[src/rtl/pong_if.sv]
// Game-core bus: tick/start/paddle masks in, ball position, scores, state and pulses out.
interface pong_if #(
  parameter int unsigned COORD_W = 4,
  parameter int unsigned SCORE_W = 4
);
  localparam int unsigned N = 2 ** COORD_W;

  logic               tick;
  logic               start;
  logic [N-1:0]       lpaddle;
  logic [N-1:0]       rpaddle;
  logic [COORD_W-1:0] x;
  logic [COORD_W-1:0] y;
  logic [SCORE_W-1:0] lscore;
  logic [SCORE_W-1:0] rscore;
  logic [2:0]         state;
  logic               winner;
  logic               hit;
  logic               miss;

  modport master (
    output tick, start, lpaddle, rpaddle,
    input  x, y, lscore, rscore, state, winner, hit, miss
  );

  modport slave (
    input  tick, start, lpaddle, rpaddle,
    output x, y, lscore, rscore, state, winner, hit, miss
  );
endinterface

[src/rtl/pong_engine.sv]
// Pong game core: ball physics, paddle collision, scoring and match FSM,
// advanced by a one-cycle tick enable.
module pong_engine #(
  parameter int unsigned COORD_W     = 4,
  parameter int unsigned BALL_PERIOD = 20,
  parameter int unsigned MIN_PERIOD  = 6,
  parameter int unsigned SPEEDUP     = 1,
  parameter int unsigned SCORE_W     = 4,
  parameter int unsigned WIN_SCORE   = 9,
  parameter int unsigned PAUSE_TICKS = 50
) (
  input logic  clk,
  input logic  reset,
  pong_if.slave bus
);
  localparam int unsigned N       = 2 ** COORD_W;
  localparam int unsigned CNT_MAX = (BALL_PERIOD > PAUSE_TICKS) ? BALL_PERIOD : PAUSE_TICKS;
  localparam int unsigned CNT_W   = $clog2(CNT_MAX + 1);

  localparam logic [COORD_W-1:0] MAX_C = COORD_W'(N - 1);
  localparam logic [COORD_W-1:0] MID_C = COORD_W'(N / 2);
  localparam logic [SCORE_W-1:0] WIN_C = SCORE_W'(WIN_SCORE);

  typedef enum logic [2:0] {
    S_IDLE  = 3'd0,
    S_SERVE = 3'd1,
    S_PLAY  = 3'd2,
    S_POINT = 3'd3,
    S_OVER  = 3'd4
  } state_t;

  state_t state_q, state_d;

  logic [COORD_W-1:0] x_q, x_d, y_q, y_d;
  logic               dx_neg_q, dx_neg_d, dy_neg_q, dy_neg_d;
  logic               serve_dy_neg_q, serve_dy_neg_d;
  logic               last_right_q, last_right_d;
  logic [SCORE_W-1:0] lscore_q, lscore_d, rscore_q, rscore_d;
  logic               winner_q, winner_d, hit_q, hit_d, miss_q, miss_d;
  logic [CNT_W-1:0]   period_q, period_d, cnt_q, cnt_d;
  logic               start_q;

  logic               start_edge, move_due, serve_done, pause_done, win, serve_entry;
  logic               dy_neg_m, left_edge, right_edge, lhit, lmiss, rhit, rmiss;
  logic [COORD_W-1:0] y_m;
  logic [CNT_W-1:0]   period_dec;

  assign start_edge  = bus.start && !start_q;
  assign serve_done  = bus.tick && (cnt_q == CNT_W'(BALL_PERIOD - 1));
  assign move_due    = bus.tick && (state_q == S_PLAY) && (cnt_q == period_q - CNT_W'(1));
  assign pause_done  = bus.tick && (cnt_q == CNT_W'(PAUSE_TICKS - 1));
  assign win         = (lscore_q == WIN_C) || (rscore_q == WIN_C);
  assign serve_entry = (state_d == S_SERVE) && (state_q != S_SERVE);

  // Wall reflection first; the paddle test uses the reflected row.
  assign dy_neg_m   = ((y_q == '0) && dy_neg_q)    ? 1'b0 :
                      ((y_q == MAX_C) && !dy_neg_q) ? 1'b1 : dy_neg_q;
  assign y_m        = dy_neg_m ? y_q - COORD_W'(1) : y_q + COORD_W'(1);
  assign left_edge  = (x_q == COORD_W'(1)) && dx_neg_q;
  assign right_edge = (x_q == MAX_C - COORD_W'(1)) && !dx_neg_q;
  assign lhit       = left_edge && bus.lpaddle[y_m];
  assign lmiss      = left_edge && !bus.lpaddle[y_m];
  assign rhit       = right_edge && bus.rpaddle[y_m];
  assign rmiss      = right_edge && !bus.rpaddle[y_m];
  assign period_dec = (32'(period_q) >= MIN_PERIOD + SPEEDUP) ? period_q - CNT_W'(SPEEDUP)
                                                               : CNT_W'(MIN_PERIOD);

  // State register
  always_ff @(posedge clk) begin
    if (reset) state_q <= S_IDLE;
    else       state_q <= state_d;
  end

  // Next-state logic
  always_comb begin
    state_d = state_q;
    case (state_q)
      S_IDLE:  if (start_edge) state_d = S_SERVE;
      S_SERVE: if (serve_done) state_d = S_PLAY;
      S_PLAY:  if (move_due && (lmiss || rmiss)) state_d = S_POINT;
      S_POINT: if (pause_done) state_d = win ? S_OVER : S_SERVE;
      S_OVER:  if (start_edge) state_d = S_SERVE;
      default: state_d = S_IDLE;
    endcase
  end

  // Datapath next values
  always_comb begin
    x_d            = x_q;
    y_d            = y_q;
    dx_neg_d       = dx_neg_q;
    dy_neg_d       = dy_neg_q;
    serve_dy_neg_d = serve_dy_neg_q;
    last_right_d   = last_right_q;
    lscore_d       = lscore_q;
    rscore_d       = rscore_q;
    winner_d       = winner_q;
    period_d       = period_q;
    cnt_d          = cnt_q;
    hit_d          = 1'b0;
    miss_d         = 1'b0;

    case (state_q)
      S_SERVE: if (bus.tick) cnt_d = serve_done ? '0 : cnt_q + CNT_W'(1);
      S_PLAY: begin
        if (move_due) begin
          cnt_d    = '0;
          dy_neg_d = dy_neg_m;
          y_d      = y_m;
          if (lhit) begin
            x_d      = COORD_W'(2);
            dx_neg_d = 1'b0;
            hit_d    = 1'b1;
            period_d = period_dec;
          end else if (lmiss) begin
            x_d          = '0;
            rscore_d     = (rscore_q == WIN_C) ? rscore_q : rscore_q + SCORE_W'(1);
            miss_d       = 1'b1;
            last_right_d = 1'b1;
          end else if (rhit) begin
            x_d      = MAX_C - COORD_W'(2);
            dx_neg_d = 1'b1;
            hit_d    = 1'b1;
            period_d = period_dec;
          end else if (rmiss) begin
            x_d          = MAX_C;
            lscore_d     = (lscore_q == WIN_C) ? lscore_q : lscore_q + SCORE_W'(1);
            miss_d       = 1'b1;
            last_right_d = 1'b0;
          end else begin
            x_d = dx_neg_q ? x_q - COORD_W'(1) : x_q + COORD_W'(1);
          end
        end else if (bus.tick) begin
          cnt_d = cnt_q + CNT_W'(1);
        end
      end
      S_POINT: begin
        if (pause_done) begin
          cnt_d = '0;
          if (win) winner_d = (rscore_q == WIN_C);
        end else if (bus.tick) begin
          cnt_d = cnt_q + CNT_W'(1);
        end
      end
      default: ;
    endcase

    // Serve setup; direction depends on where the serve came from.
    if (serve_entry) begin
      x_d      = MID_C;
      y_d      = MID_C;
      period_d = CNT_W'(BALL_PERIOD);
      cnt_d    = '0;
      if (state_q == S_POINT) begin
        dx_neg_d       = last_right_q;
        serve_dy_neg_d = !serve_dy_neg_q;
        dy_neg_d       = !serve_dy_neg_q;
      end else if (state_q == S_OVER) begin
        lscore_d       = '0;
        rscore_d       = '0;
        dx_neg_d       = 1'b1;
        dy_neg_d       = 1'b1;
        serve_dy_neg_d = 1'b1;
      end
    end
  end

  // Datapath registers
  always_ff @(posedge clk) begin
    start_q <= bus.start;
    if (reset) begin
      x_q            <= MID_C;
      y_q            <= MID_C;
      dx_neg_q       <= 1'b1;
      dy_neg_q       <= 1'b1;
      serve_dy_neg_q <= 1'b1;
      last_right_q   <= 1'b0;
      lscore_q       <= '0;
      rscore_q       <= '0;
      winner_q       <= 1'b0;
      hit_q          <= 1'b0;
      miss_q         <= 1'b0;
      period_q       <= CNT_W'(BALL_PERIOD);
      cnt_q          <= '0;
    end else begin
      x_q            <= x_d;
      y_q            <= y_d;
      dx_neg_q       <= dx_neg_d;
      dy_neg_q       <= dy_neg_d;
      serve_dy_neg_q <= serve_dy_neg_d;
      last_right_q   <= last_right_d;
      lscore_q       <= lscore_d;
      rscore_q       <= rscore_d;
      winner_q       <= winner_d;
      hit_q          <= hit_d;
      miss_q         <= miss_d;
      period_q       <= period_d;
      cnt_q          <= cnt_d;
    end
  end

  assign bus.x      = x_q;
  assign bus.y      = y_q;
  assign bus.lscore = lscore_q;
  assign bus.rscore = rscore_q;
  assign bus.state  = state_q;
  assign bus.winner = winner_q;
  assign bus.hit    = hit_q;
  assign bus.miss   = miss_q;
endmodule

[src/flat_wrapper.sv]
// flat-port wrapper written by rule: the top's interface ports become plain ports
module pong_engine_flat 
#(
  parameter int unsigned COORD_W     = 4,
  parameter int unsigned BALL_PERIOD = 20,
  parameter int unsigned MIN_PERIOD  = 6,
  parameter int unsigned SPEEDUP     = 1,
  parameter int unsigned SCORE_W     = 4,
  parameter int unsigned WIN_SCORE   = 9,
  parameter int unsigned PAUSE_TICKS = 50
)
  (clk, reset, bus_tick, bus_start, bus_lpaddle, bus_rpaddle, bus_x, bus_y, bus_lscore, bus_rscore, bus_state, bus_winner, bus_hit, bus_miss);
  pong_if #(.COORD_W(COORD_W), .SCORE_W(SCORE_W)) bus_i ();
  input logic clk;
  input logic reset;
  input wire logic [$bits(bus_i.tick)-1:0] bus_tick;
  input wire logic [$bits(bus_i.start)-1:0] bus_start;
  input wire logic [$bits(bus_i.lpaddle)-1:0] bus_lpaddle;
  input wire logic [$bits(bus_i.rpaddle)-1:0] bus_rpaddle;
  output wire logic [$bits(bus_i.x)-1:0] bus_x;
  output wire logic [$bits(bus_i.y)-1:0] bus_y;
  output wire logic [$bits(bus_i.lscore)-1:0] bus_lscore;
  output wire logic [$bits(bus_i.rscore)-1:0] bus_rscore;
  output wire logic [$bits(bus_i.state)-1:0] bus_state;
  output wire logic [$bits(bus_i.winner)-1:0] bus_winner;
  output wire logic [$bits(bus_i.hit)-1:0] bus_hit;
  output wire logic [$bits(bus_i.miss)-1:0] bus_miss;
  assign bus_i.tick = bus_tick;
  assign bus_i.start = bus_start;
  assign bus_i.lpaddle = bus_lpaddle;
  assign bus_i.rpaddle = bus_rpaddle;
  assign bus_x = bus_i.x;
  assign bus_y = bus_i.y;
  assign bus_lscore = bus_i.lscore;
  assign bus_rscore = bus_i.rscore;
  assign bus_state = bus_i.state;
  assign bus_winner = bus_i.winner;
  assign bus_hit = bus_i.hit;
  assign bus_miss = bus_i.miss;
  pong_engine #(.COORD_W(COORD_W), .BALL_PERIOD(BALL_PERIOD), .MIN_PERIOD(MIN_PERIOD), .SPEEDUP(SPEEDUP), .SCORE_W(SCORE_W), .WIN_SCORE(WIN_SCORE), .PAUSE_TICKS(PAUSE_TICKS)) u_core (.clk(clk), .reset(reset), .bus(bus_i));
endmodule
[config.mk]
export PLATFORM = ihp-sg13g2
export DESIGN_NAME = pong_engine_flat
export DESIGN_NICKNAME = d
export VERILOG_FILES = /design/src/rtl/pong_if.sv /design/src/rtl/pong_engine.sv /design/src/flat_wrapper.sv
export SDC_FILE = /design/constraint.sdc
export NUM_CORES = 1
export LEC_CHECK = 0
export BUFFER_PORTS_ARGS = -buffer_cell sg13g2_buf_2
export CORE_UTILIZATION = 58
export DETAILED_ROUTE_END_ITERATION = 10
export PLACE_DENSITY = 0.84
export SLEW_MARGIN = 20
export SYNTH_ARGS = -nofsm -noshare
export SYNTH_HDL_FRONTEND = slang
export SYNTH_SLANG_ARGS = --single-unit
[constraint.sdc]
create_clock -name clk -period 2.3 [get_ports clk]
set_input_delay 0.46 -clock clk [delete_from_list [all_inputs] [get_ports clk]]
set_output_delay 0.46 -clock clk [all_outputs]
set_load 0.01 [all_outputs]
== Yosys cells after proc, flatten, opt, wreduce, memory -nomap -nowiden ==
Index checks and enable logic that the tools add are counted.

* Flip-flop bits (word level): 39
* Latch bits: 0
* RAM bits: 0
* ROM bits: 0
* Input bits: 36
* Word-level logic and storage cells: 154
* Memories: 0

* Add/subtract/negate cells: 8
* Multipliers: 0
* Divide/modulo/power cells: 0
* Order comparisons: 2
* Eq/ne operators: 17
* Shift-type cells: 0
* Muxes and demuxes: 70
* Bitwise operators: 3
* Reduce and logical (&&, ||, !) cells: 39

{| class="wikitable"
|+ Operators with widths
! kind !! count
|-
| $mux 4 || 24
|-
| $mux 6 || 9
|-
| $mux 1 || 28
|-
| $pmux 6 s3 || 1
|-
| $add 4x1->4 const B || 4
|-
| $eq 4x4->1 const B || 4
|-
| $logic_and 1x1->1 || 15
|-
| $mux 3 || 5
|-
| $pmux 3 s4 || 1
|-
| $bmux 1 s4 || 2
|-
| $sub 4x1->4 const B || 2
|-
| $add 6x1->6 const B || 1
|-
| $eq 3x1->1 const B || 2
|-
| $eq 3x2->1 const B || 2
|-
| $eq 6x5->1 const B || 1
|-
| $eq 6x6->1 || 1
|-
| $eq 6x6->1 const B || 1
|-
| $ge 6x3->1 const B || 1
|-
| $logic_not 1->1 || 6
|-
| $reduce_and 2->1 || 3
|-
| $reduce_bool 2->1 || 3
|-
| $sub 6x1->6 const B || 1
|-
| $lt 4x5->1 const B || 1
|-
| $reduce_and 5->1 || 1
|-
| other kinds (15) || 20
|}

== Depth between registers and ports, before layout ==
* Depth in word-level cells: 18
* Mapped depth: 14

== Worst setup path before layout ==
No wires, ideal clock.

* Kind: flip-flop to flip-flop
* From: register u_core.y_q[1] (netlist: u_core.bus.y[1])
* To: register u_core.y_q[3] (netlist: u_core.bus.y[3])
* Data arrival time: 1.723 ns
* Data required time: 2.181 ns
* Setup slack: 0.458 ns
* Cell stages (with the launch flop): 15
* Path buffers: 5
* Clock period less this slack: 1.842 ns
* Cell sequence: dfrbpq_1 buf_4 nor2b_2 a22oi_1 buf_8 mux2_1 a22oi_1 a221oi_1 or4_1 buf_2 nand3_1 buf_4 a21o_1 buf_8 or2_1

* Cells in the longest elaborated chain, start to end: 16
* Elaborated cells between the ends (all ways): 24
* Those cells by class: add/sub (2); eq/ne (2); mux (9); reduce/logical (11)

{| class="wikitable"
|+ Ends and longest elaborated chain
! item !! RTL line !! RTL
|-
| start: declaration || pong_engine.sv:34 || <nowiki>logic [COORD_W-1:0] x_q, x_d, y_q, y_d;</nowiki>
|-
| start signal: assignment || pong_engine.sv:187 || <nowiki>y_q <= y_d;</nowiki>
|-
| $eq 4x4->1 || pong_engine.sv:57 || <nowiki>((y_q == MAX_C) && !dy_neg_q) ? 1'b1 : dy_neg_q;</nowiki>
|-
| $logic_and 1x1->1 || pong_engine.sv:57 ||
|-
| $mux 1 || pong_engine.sv:57 ||
|-
| $mux 1 || pong_engine.sv:56 || <nowiki>assign dy_neg_m = ((y_q == '0) && dy_neg_q) ? 1'b0 :</nowiki>
|-
| $mux 4 * || pong_engine.sv:58 || <nowiki>assign y_m = dy_neg_m ? y_q - COORD_W'(1) : y_q + COORD_W'(1);</nowiki>
|-
| $bmux 1 s4, on equally long branches || pong_engine.sv:62, pong_engine.sv:64 ||
|-
| $mux 1, on equally long branches || pong_engine.sv:62, pong_engine.sv:64 ||
|-
| $logic_not 1->1, on equally long branches || pong_engine.sv:62, pong_engine.sv:64 ||
|-
| $logic_and 1x1->1, on equally long branches || pong_engine.sv:62, pong_engine.sv:64 ||
|-
| $logic_or 1x1->1 || pong_engine.sv:80 || <nowiki>S_PLAY: if (move_due && (lmiss || rmiss)) state_d = S_POINT;</nowiki>
|-
| $logic_and 1x1->1 || pong_engine.sv:80 ||
|-
| $mux 3 || pong_engine.sv:80 ||
|-
| $pmux 3 s4 || pong_engine.sv:77 || <nowiki>case (state_q)</nowiki>
|-
| $eq 3x1->1 || pong_engine.sv:53 || <nowiki>assign serve_entry = (state_d == S_SERVE) && (state_q != S_SERVE);</nowiki>
|-
| $logic_and 1x1->1 || pong_engine.sv:53 ||
|-
| $reduce_or 2->1 (no source line) || -- ||
|}

Every way passes the cells marked *; elsewhere a longest branch is shown, timed or not. The select of a mux whose other input is x is not followed.
A chain may end at the register's enable or synchronous reset.

== Final worst setup path ==
* From: register u_core.y_q[0] (netlist: u_core.bus.y[0])
* To: register u_core.period_q[4]

* Cells in the longest elaborated chain, start to end: 16
* Elaborated cells between the ends (all ways): 30
* Those cells by class: add/sub (2); eq/ne (3); mux (10); reduce/logical (15)

{| class="wikitable"
|+ Ends and longest elaborated chain
! item !! RTL line !! RTL
|-
| $eq 4x4->1 || pong_engine.sv:57 ||
|-
| $logic_and 1x1->1 || pong_engine.sv:57 ||
|-
| $mux 1 || pong_engine.sv:57 ||
|-
| $mux 1 || pong_engine.sv:56 ||
|-
| $mux 4 * || pong_engine.sv:58 ||
|-
| $bmux 1 s4, on equally long branches || -- ||
|-
| $mux 1, on equally long branches || -- ||
|-
| $logic_not 1->1, on equally long branches || pong_engine.sv:62, pong_engine.sv:64 ||
|-
| $logic_and 1x1->1, on equally long branches || pong_engine.sv:62, pong_engine.sv:64 ||
|-
| $logic_or 1x1->1 || pong_engine.sv:80 ||
|-
| $logic_and 1x1->1 || pong_engine.sv:80 ||
|-
| $mux 3 || pong_engine.sv:80 ||
|-
| $pmux 3 s4 || pong_engine.sv:77 ||
|-
| $eq 3x1->1 || pong_engine.sv:53 ||
|-
| $logic_and 1x1->1 || pong_engine.sv:53 ||
|-
| $reduce_or 2->1 (no source line) || -- ||
|-
| end signal: assignment || pong_engine.sv:183 || <nowiki>period_q <= CNT_W'(BALL_PERIOD);</nowiki>
|-
| end signal: assignment || pong_engine.sv:197 || <nowiki>period_q <= period_d;</nowiki>
|-
| end: declaration || pong_engine.sv:40 || <nowiki>logic [CNT_W-1:0] period_q, period_d, cnt_q, cnt_d;</nowiki>
|}

Marked as above.

==> results by group <==
Clocking
  • Clk slew on worst S/H paths: 0.05 ns
  • H-tree levels: 3
  • Cts bufs inserted: 9
  • CTS sink count: 39
  • Root Buffer: buf_4
  • CTS tree: done
  • Skew-Pair Late Insertion Delay: 0.24 ns
  • Clk buf depth: 2

Synthesis
  • Flops & latches, synth: 39
  • Synth area leader: dfrbpq_1
  • Synth warnings: 1
  • Mapped Cells: 426
  • Syn_area_per_cell: 13.4 um^2
  • Synth top area share: 33.4%
  • Post-Syn Area: 0.00573 mm^2
  • Count of different cell masters after synthesis: 35
  • Sequential share of the synthesized area: 33.4%
  • Largest cells by area after synthesis: dfrbpq_1 (33%), a21oi_1 (5.9%), o21ai_1 (5.9%)

Final layout
  • Proportion of layout cells with a drive suffix above 1: 15.6%
  • Finished Layout Cells: 533
  • Area delta synth->final: 14.7%
  • Commonest non-fill, non-tap cell in the layout: buf_2
  • Final nets: 570
  • Most frequent cells in the layout: buf_2 (65), nor2_1 (46), dfrbpq_1 (39), tiehi (39)
  • # diodes: 0

Routing
  • DRT iter0 DRCs: 218
  • Metal3 Routed Length: 4.88 mm
  • DR vias/cell: 6.26
  • Routed Antenna Nets: 0
  • DRC: 0
  • Via count: 3336
  • WL Metal4: 775 um
  • Detailed Routing Iterations Pass 1: 4
  • Routed wire length: 12.3 mm
  • Wirelength per Cell: 23.0 um
  • Routed length on Metal2: 6.56 mm

STA
  • Final max-slew violation count: 0
  • Hold slack: 0.312 ns
  • Endpoints failing setup: 0
  • Worst Skew: 0.0151 ns
  • Fin. Hold Viols: 0
  • Fmax: 465 MHz
  • Max-fanout violation count: 0
  • Setup TNS: 0 ns
  • Worst-Margin Slew: 0.288 ns
  • Final period util: 93.5%
  • Period minus WS final: 2.15 ns
  • RSZ-0062 raised after global routing: false
  • Final WS setup: 0.149 ns
  • Slew margin rel.: 88.5%

Global routing
  • Antenna violations before repair: 0
  • Vias in the first global route: 3205
  • First-pass GRT wire length: 19.5 mm
  • Largest net degree at the start of global routing: 9
  • GRT Total Usage: 9.50%
  • Total gr overflow: 0

Status
  • Outcome: finished, final reports clean

Pwr
  • Net switching fraction of the power: 15.7%
  • Leakage power: 0.200 uW
  • VDD IR max: 1.95 mV
  • Power Density: 194 mW/mm^2
  • Combinational share of power: 5.4%
  • Power Total: 1280 uW
  • Reg power frac: 70.6%
  • Clk pwr share: 24.0%
  • Internal power: 1080 uW
  • Switching power: 200 uW

Job
  • Max_cap viols: 0

Setup path
  • CP required: 2.41 ns
  • Cell count of the worst reg-to-reg path: 11
  • Critical path cell sequence: or3_1 > a22oi_1 > buf_2 > mux2_1 > a22oi_1 > a221oi_1 > or4_1 > nand3_1 > a21o_1 > buf_2 > nand3b_1
  • WS Path Type: register to register
  • Crit-path max cell delay: 0.28 ns
  • Critical R2R Capture: u_core.period_q[4]$_SDFFE_PP1P_
  • CP Capture Point: u_core.period_q[4]$_SDFFE_PP1P_
  • Cell family with most CP delay: simple AND/OR/NAND/NOR gates
  • CP Data Arrival Time: 2.26 ns
  • Critical Path Start: u_core.bus.y[0]$_SDFFE_PP0P_
  • WP buf/inv: 2
  • Worst Path Max Fanout: 8
  • Worst r2r src: u_core.bus.y[0]$_SDFFE_PP0P_
  • CP startpoint kind: register
  • CP Depth: 11
  • Critical path capture point type: register
  • Flop-to-flop setup slack: 0.15 ns
  • Crit path max-delay cell type: or4_1

Floorplan
  • Starting Density: 61.3%
  • Tap cell count: 0
  • DIE AREA: 0.0181 mm^2
  • Die width: 134 um
  • Rows: 25
  • # IOs: 58
  • Die H: 134 um
  • Core Footprint: 0.00934 mm^2

Worst hold path
  • Worst min-delay path category: register to register
  • Hold path start: u_core.bus.winner$_SDFFE_PP0P_

Placement
  • Placed insts: 520
  • Dpl hpwl: 9.76 mm
  • Setup WS pre-CTS: 0.0701 ns
  • RD Place Congestion: 0.474
  • Port-buffer cells: 57
## metal layers
layer   track usage (%)  part of all wire, %
Metal3             13.5                   40
Metal5                0                 0.34
Metal2             25.4                   54
Metal4            0.678                  6.3
## through the flow
step           util (%)  cell area [um^2]
2_1_floorplan         -              6000
3_3_place_gp       68.5              6400
3_5_place_dp       68.5              6400
4_1_cts            69.9              6530
5_1_grt            70.3              6570
6_report           70.3              6570
## power by group through the flow
stage / Combinational (uW) / Clock (uW) / Sequential, uW
2_1_floorplan: 42.6 / 0 / 912
3_3_place_gp: 64.2 / 0 / 912
3_5_place_dp: 65.6 / 0 / 912
4_1_cts: 66.2 / 309 / 901
5_1_grt: 76.0 / 337 / 900
6_report: 68.7 / 306 / 901
## final cells by class
class                           count  area (um^2)
Clock buffer                        9          131
Clock inverter                      1         5.44
Fill cell                         486         2780
Inverter                           21          114
Multi-Input combinational cell    327         3300
Sequential cell                    39         1910
Tie cell                           39          283
Timing Repair Buffer               97          822
## worst min-delay path by stage
stage	end	slack, ns	cells past startpoint
after floorplan	u_core.last_right_q$_SDFFE_PP0P_	0.29	2
after global placement	u_core.serve_dy_neg_q$_SDFFE_PP1P_	0.31	2
after detailed placement	u_core.bus.winner$_SDFFE_PP0P_	0.30	2
after CTS	u_core.bus.winner$_SDFFE_PP0P_	0.31	2
after global routing	u_core.start_q$_DFF_P_	0.30	1
final	u_core.bus.winner$_SDFFE_PP0P_	0.31	2
## worst reg2reg max path: cells and delay by family, from the launching register on
kind	cells	stage delay, ns
buf+inv	2	0.37
mux	1	0.18
simple gates	4	0.62
flops	1	0.23
compound gates	4	0.61
## logic make-up after synthesis
logic type / synth area share (%)
buffers and inverters: 8.90
xor gates and xnor gates: 4.82
and+or+nand+nor: 30.0
other: 0.127
AOI/OAI and AO/OA: 20.2
muxes: 2.54
DFF: 33.4
## flip-flops by register name, indices dropped and copies added, names as in the netlist, 3 cells and up
signal and count:
u_core.cnt_q 6, u_core.bus.lscore 4, u_core.bus.x 4, u_core.bus.state 3, u_core.bus.rscore 4, u_core.bus.y 4
u_core.period_q 6
## cells in the mapped netlist
| master | number |
|---|---|
| mux2_1 | 8 |
| xor2_1 | 6 |
| a21o_2 | 1 |
| nor3_1 | 10 |
| buf_8 | 4 |
| buf_4 | 5 |
| nand2_1 | 23 |
| nor2_1 | 46 |
| a22oi_1 | 21 |
| nor4_1 | 6 |
| o21ai_1 | 37 |
| and3_1 | 2 |
| or3_1 | 7 |
| xnor2_1 | 13 |
| nand2b_1 | 18 |
| and4_1 | 1 |
| nand3b_1 | 6 |
| a221oi_1 | 8 |
| tiehi | 1 |
| or4_1 | 5 |
| nand4_1 | 7 |
| nor2b_2 | 2 |
| nand2b_2 | 1 |
| and2_1 | 11 |
| nor4_2 | 1 |
| a21oi_1 | 37 |
| or2_1 | 13 |
| inv_1 | 21 |
| buf_1 | 19 |
| buf_2 | 10 |
| a21o_1 | 10 |
| nor3_2 | 3 |
| nor2b_1 | 12 |
| dfrbpq_1 | 39 |
| nand3_1 | 12 |
## repair_timing
action / 4_1_cts / 5_1_grt
hold buffers: 0 / 0
setup buffers: 0 / 3
endpoints found under the setup margin: 0 / 24
resized for setup: 0 / 5
Power figures use the tool's default switching activity.
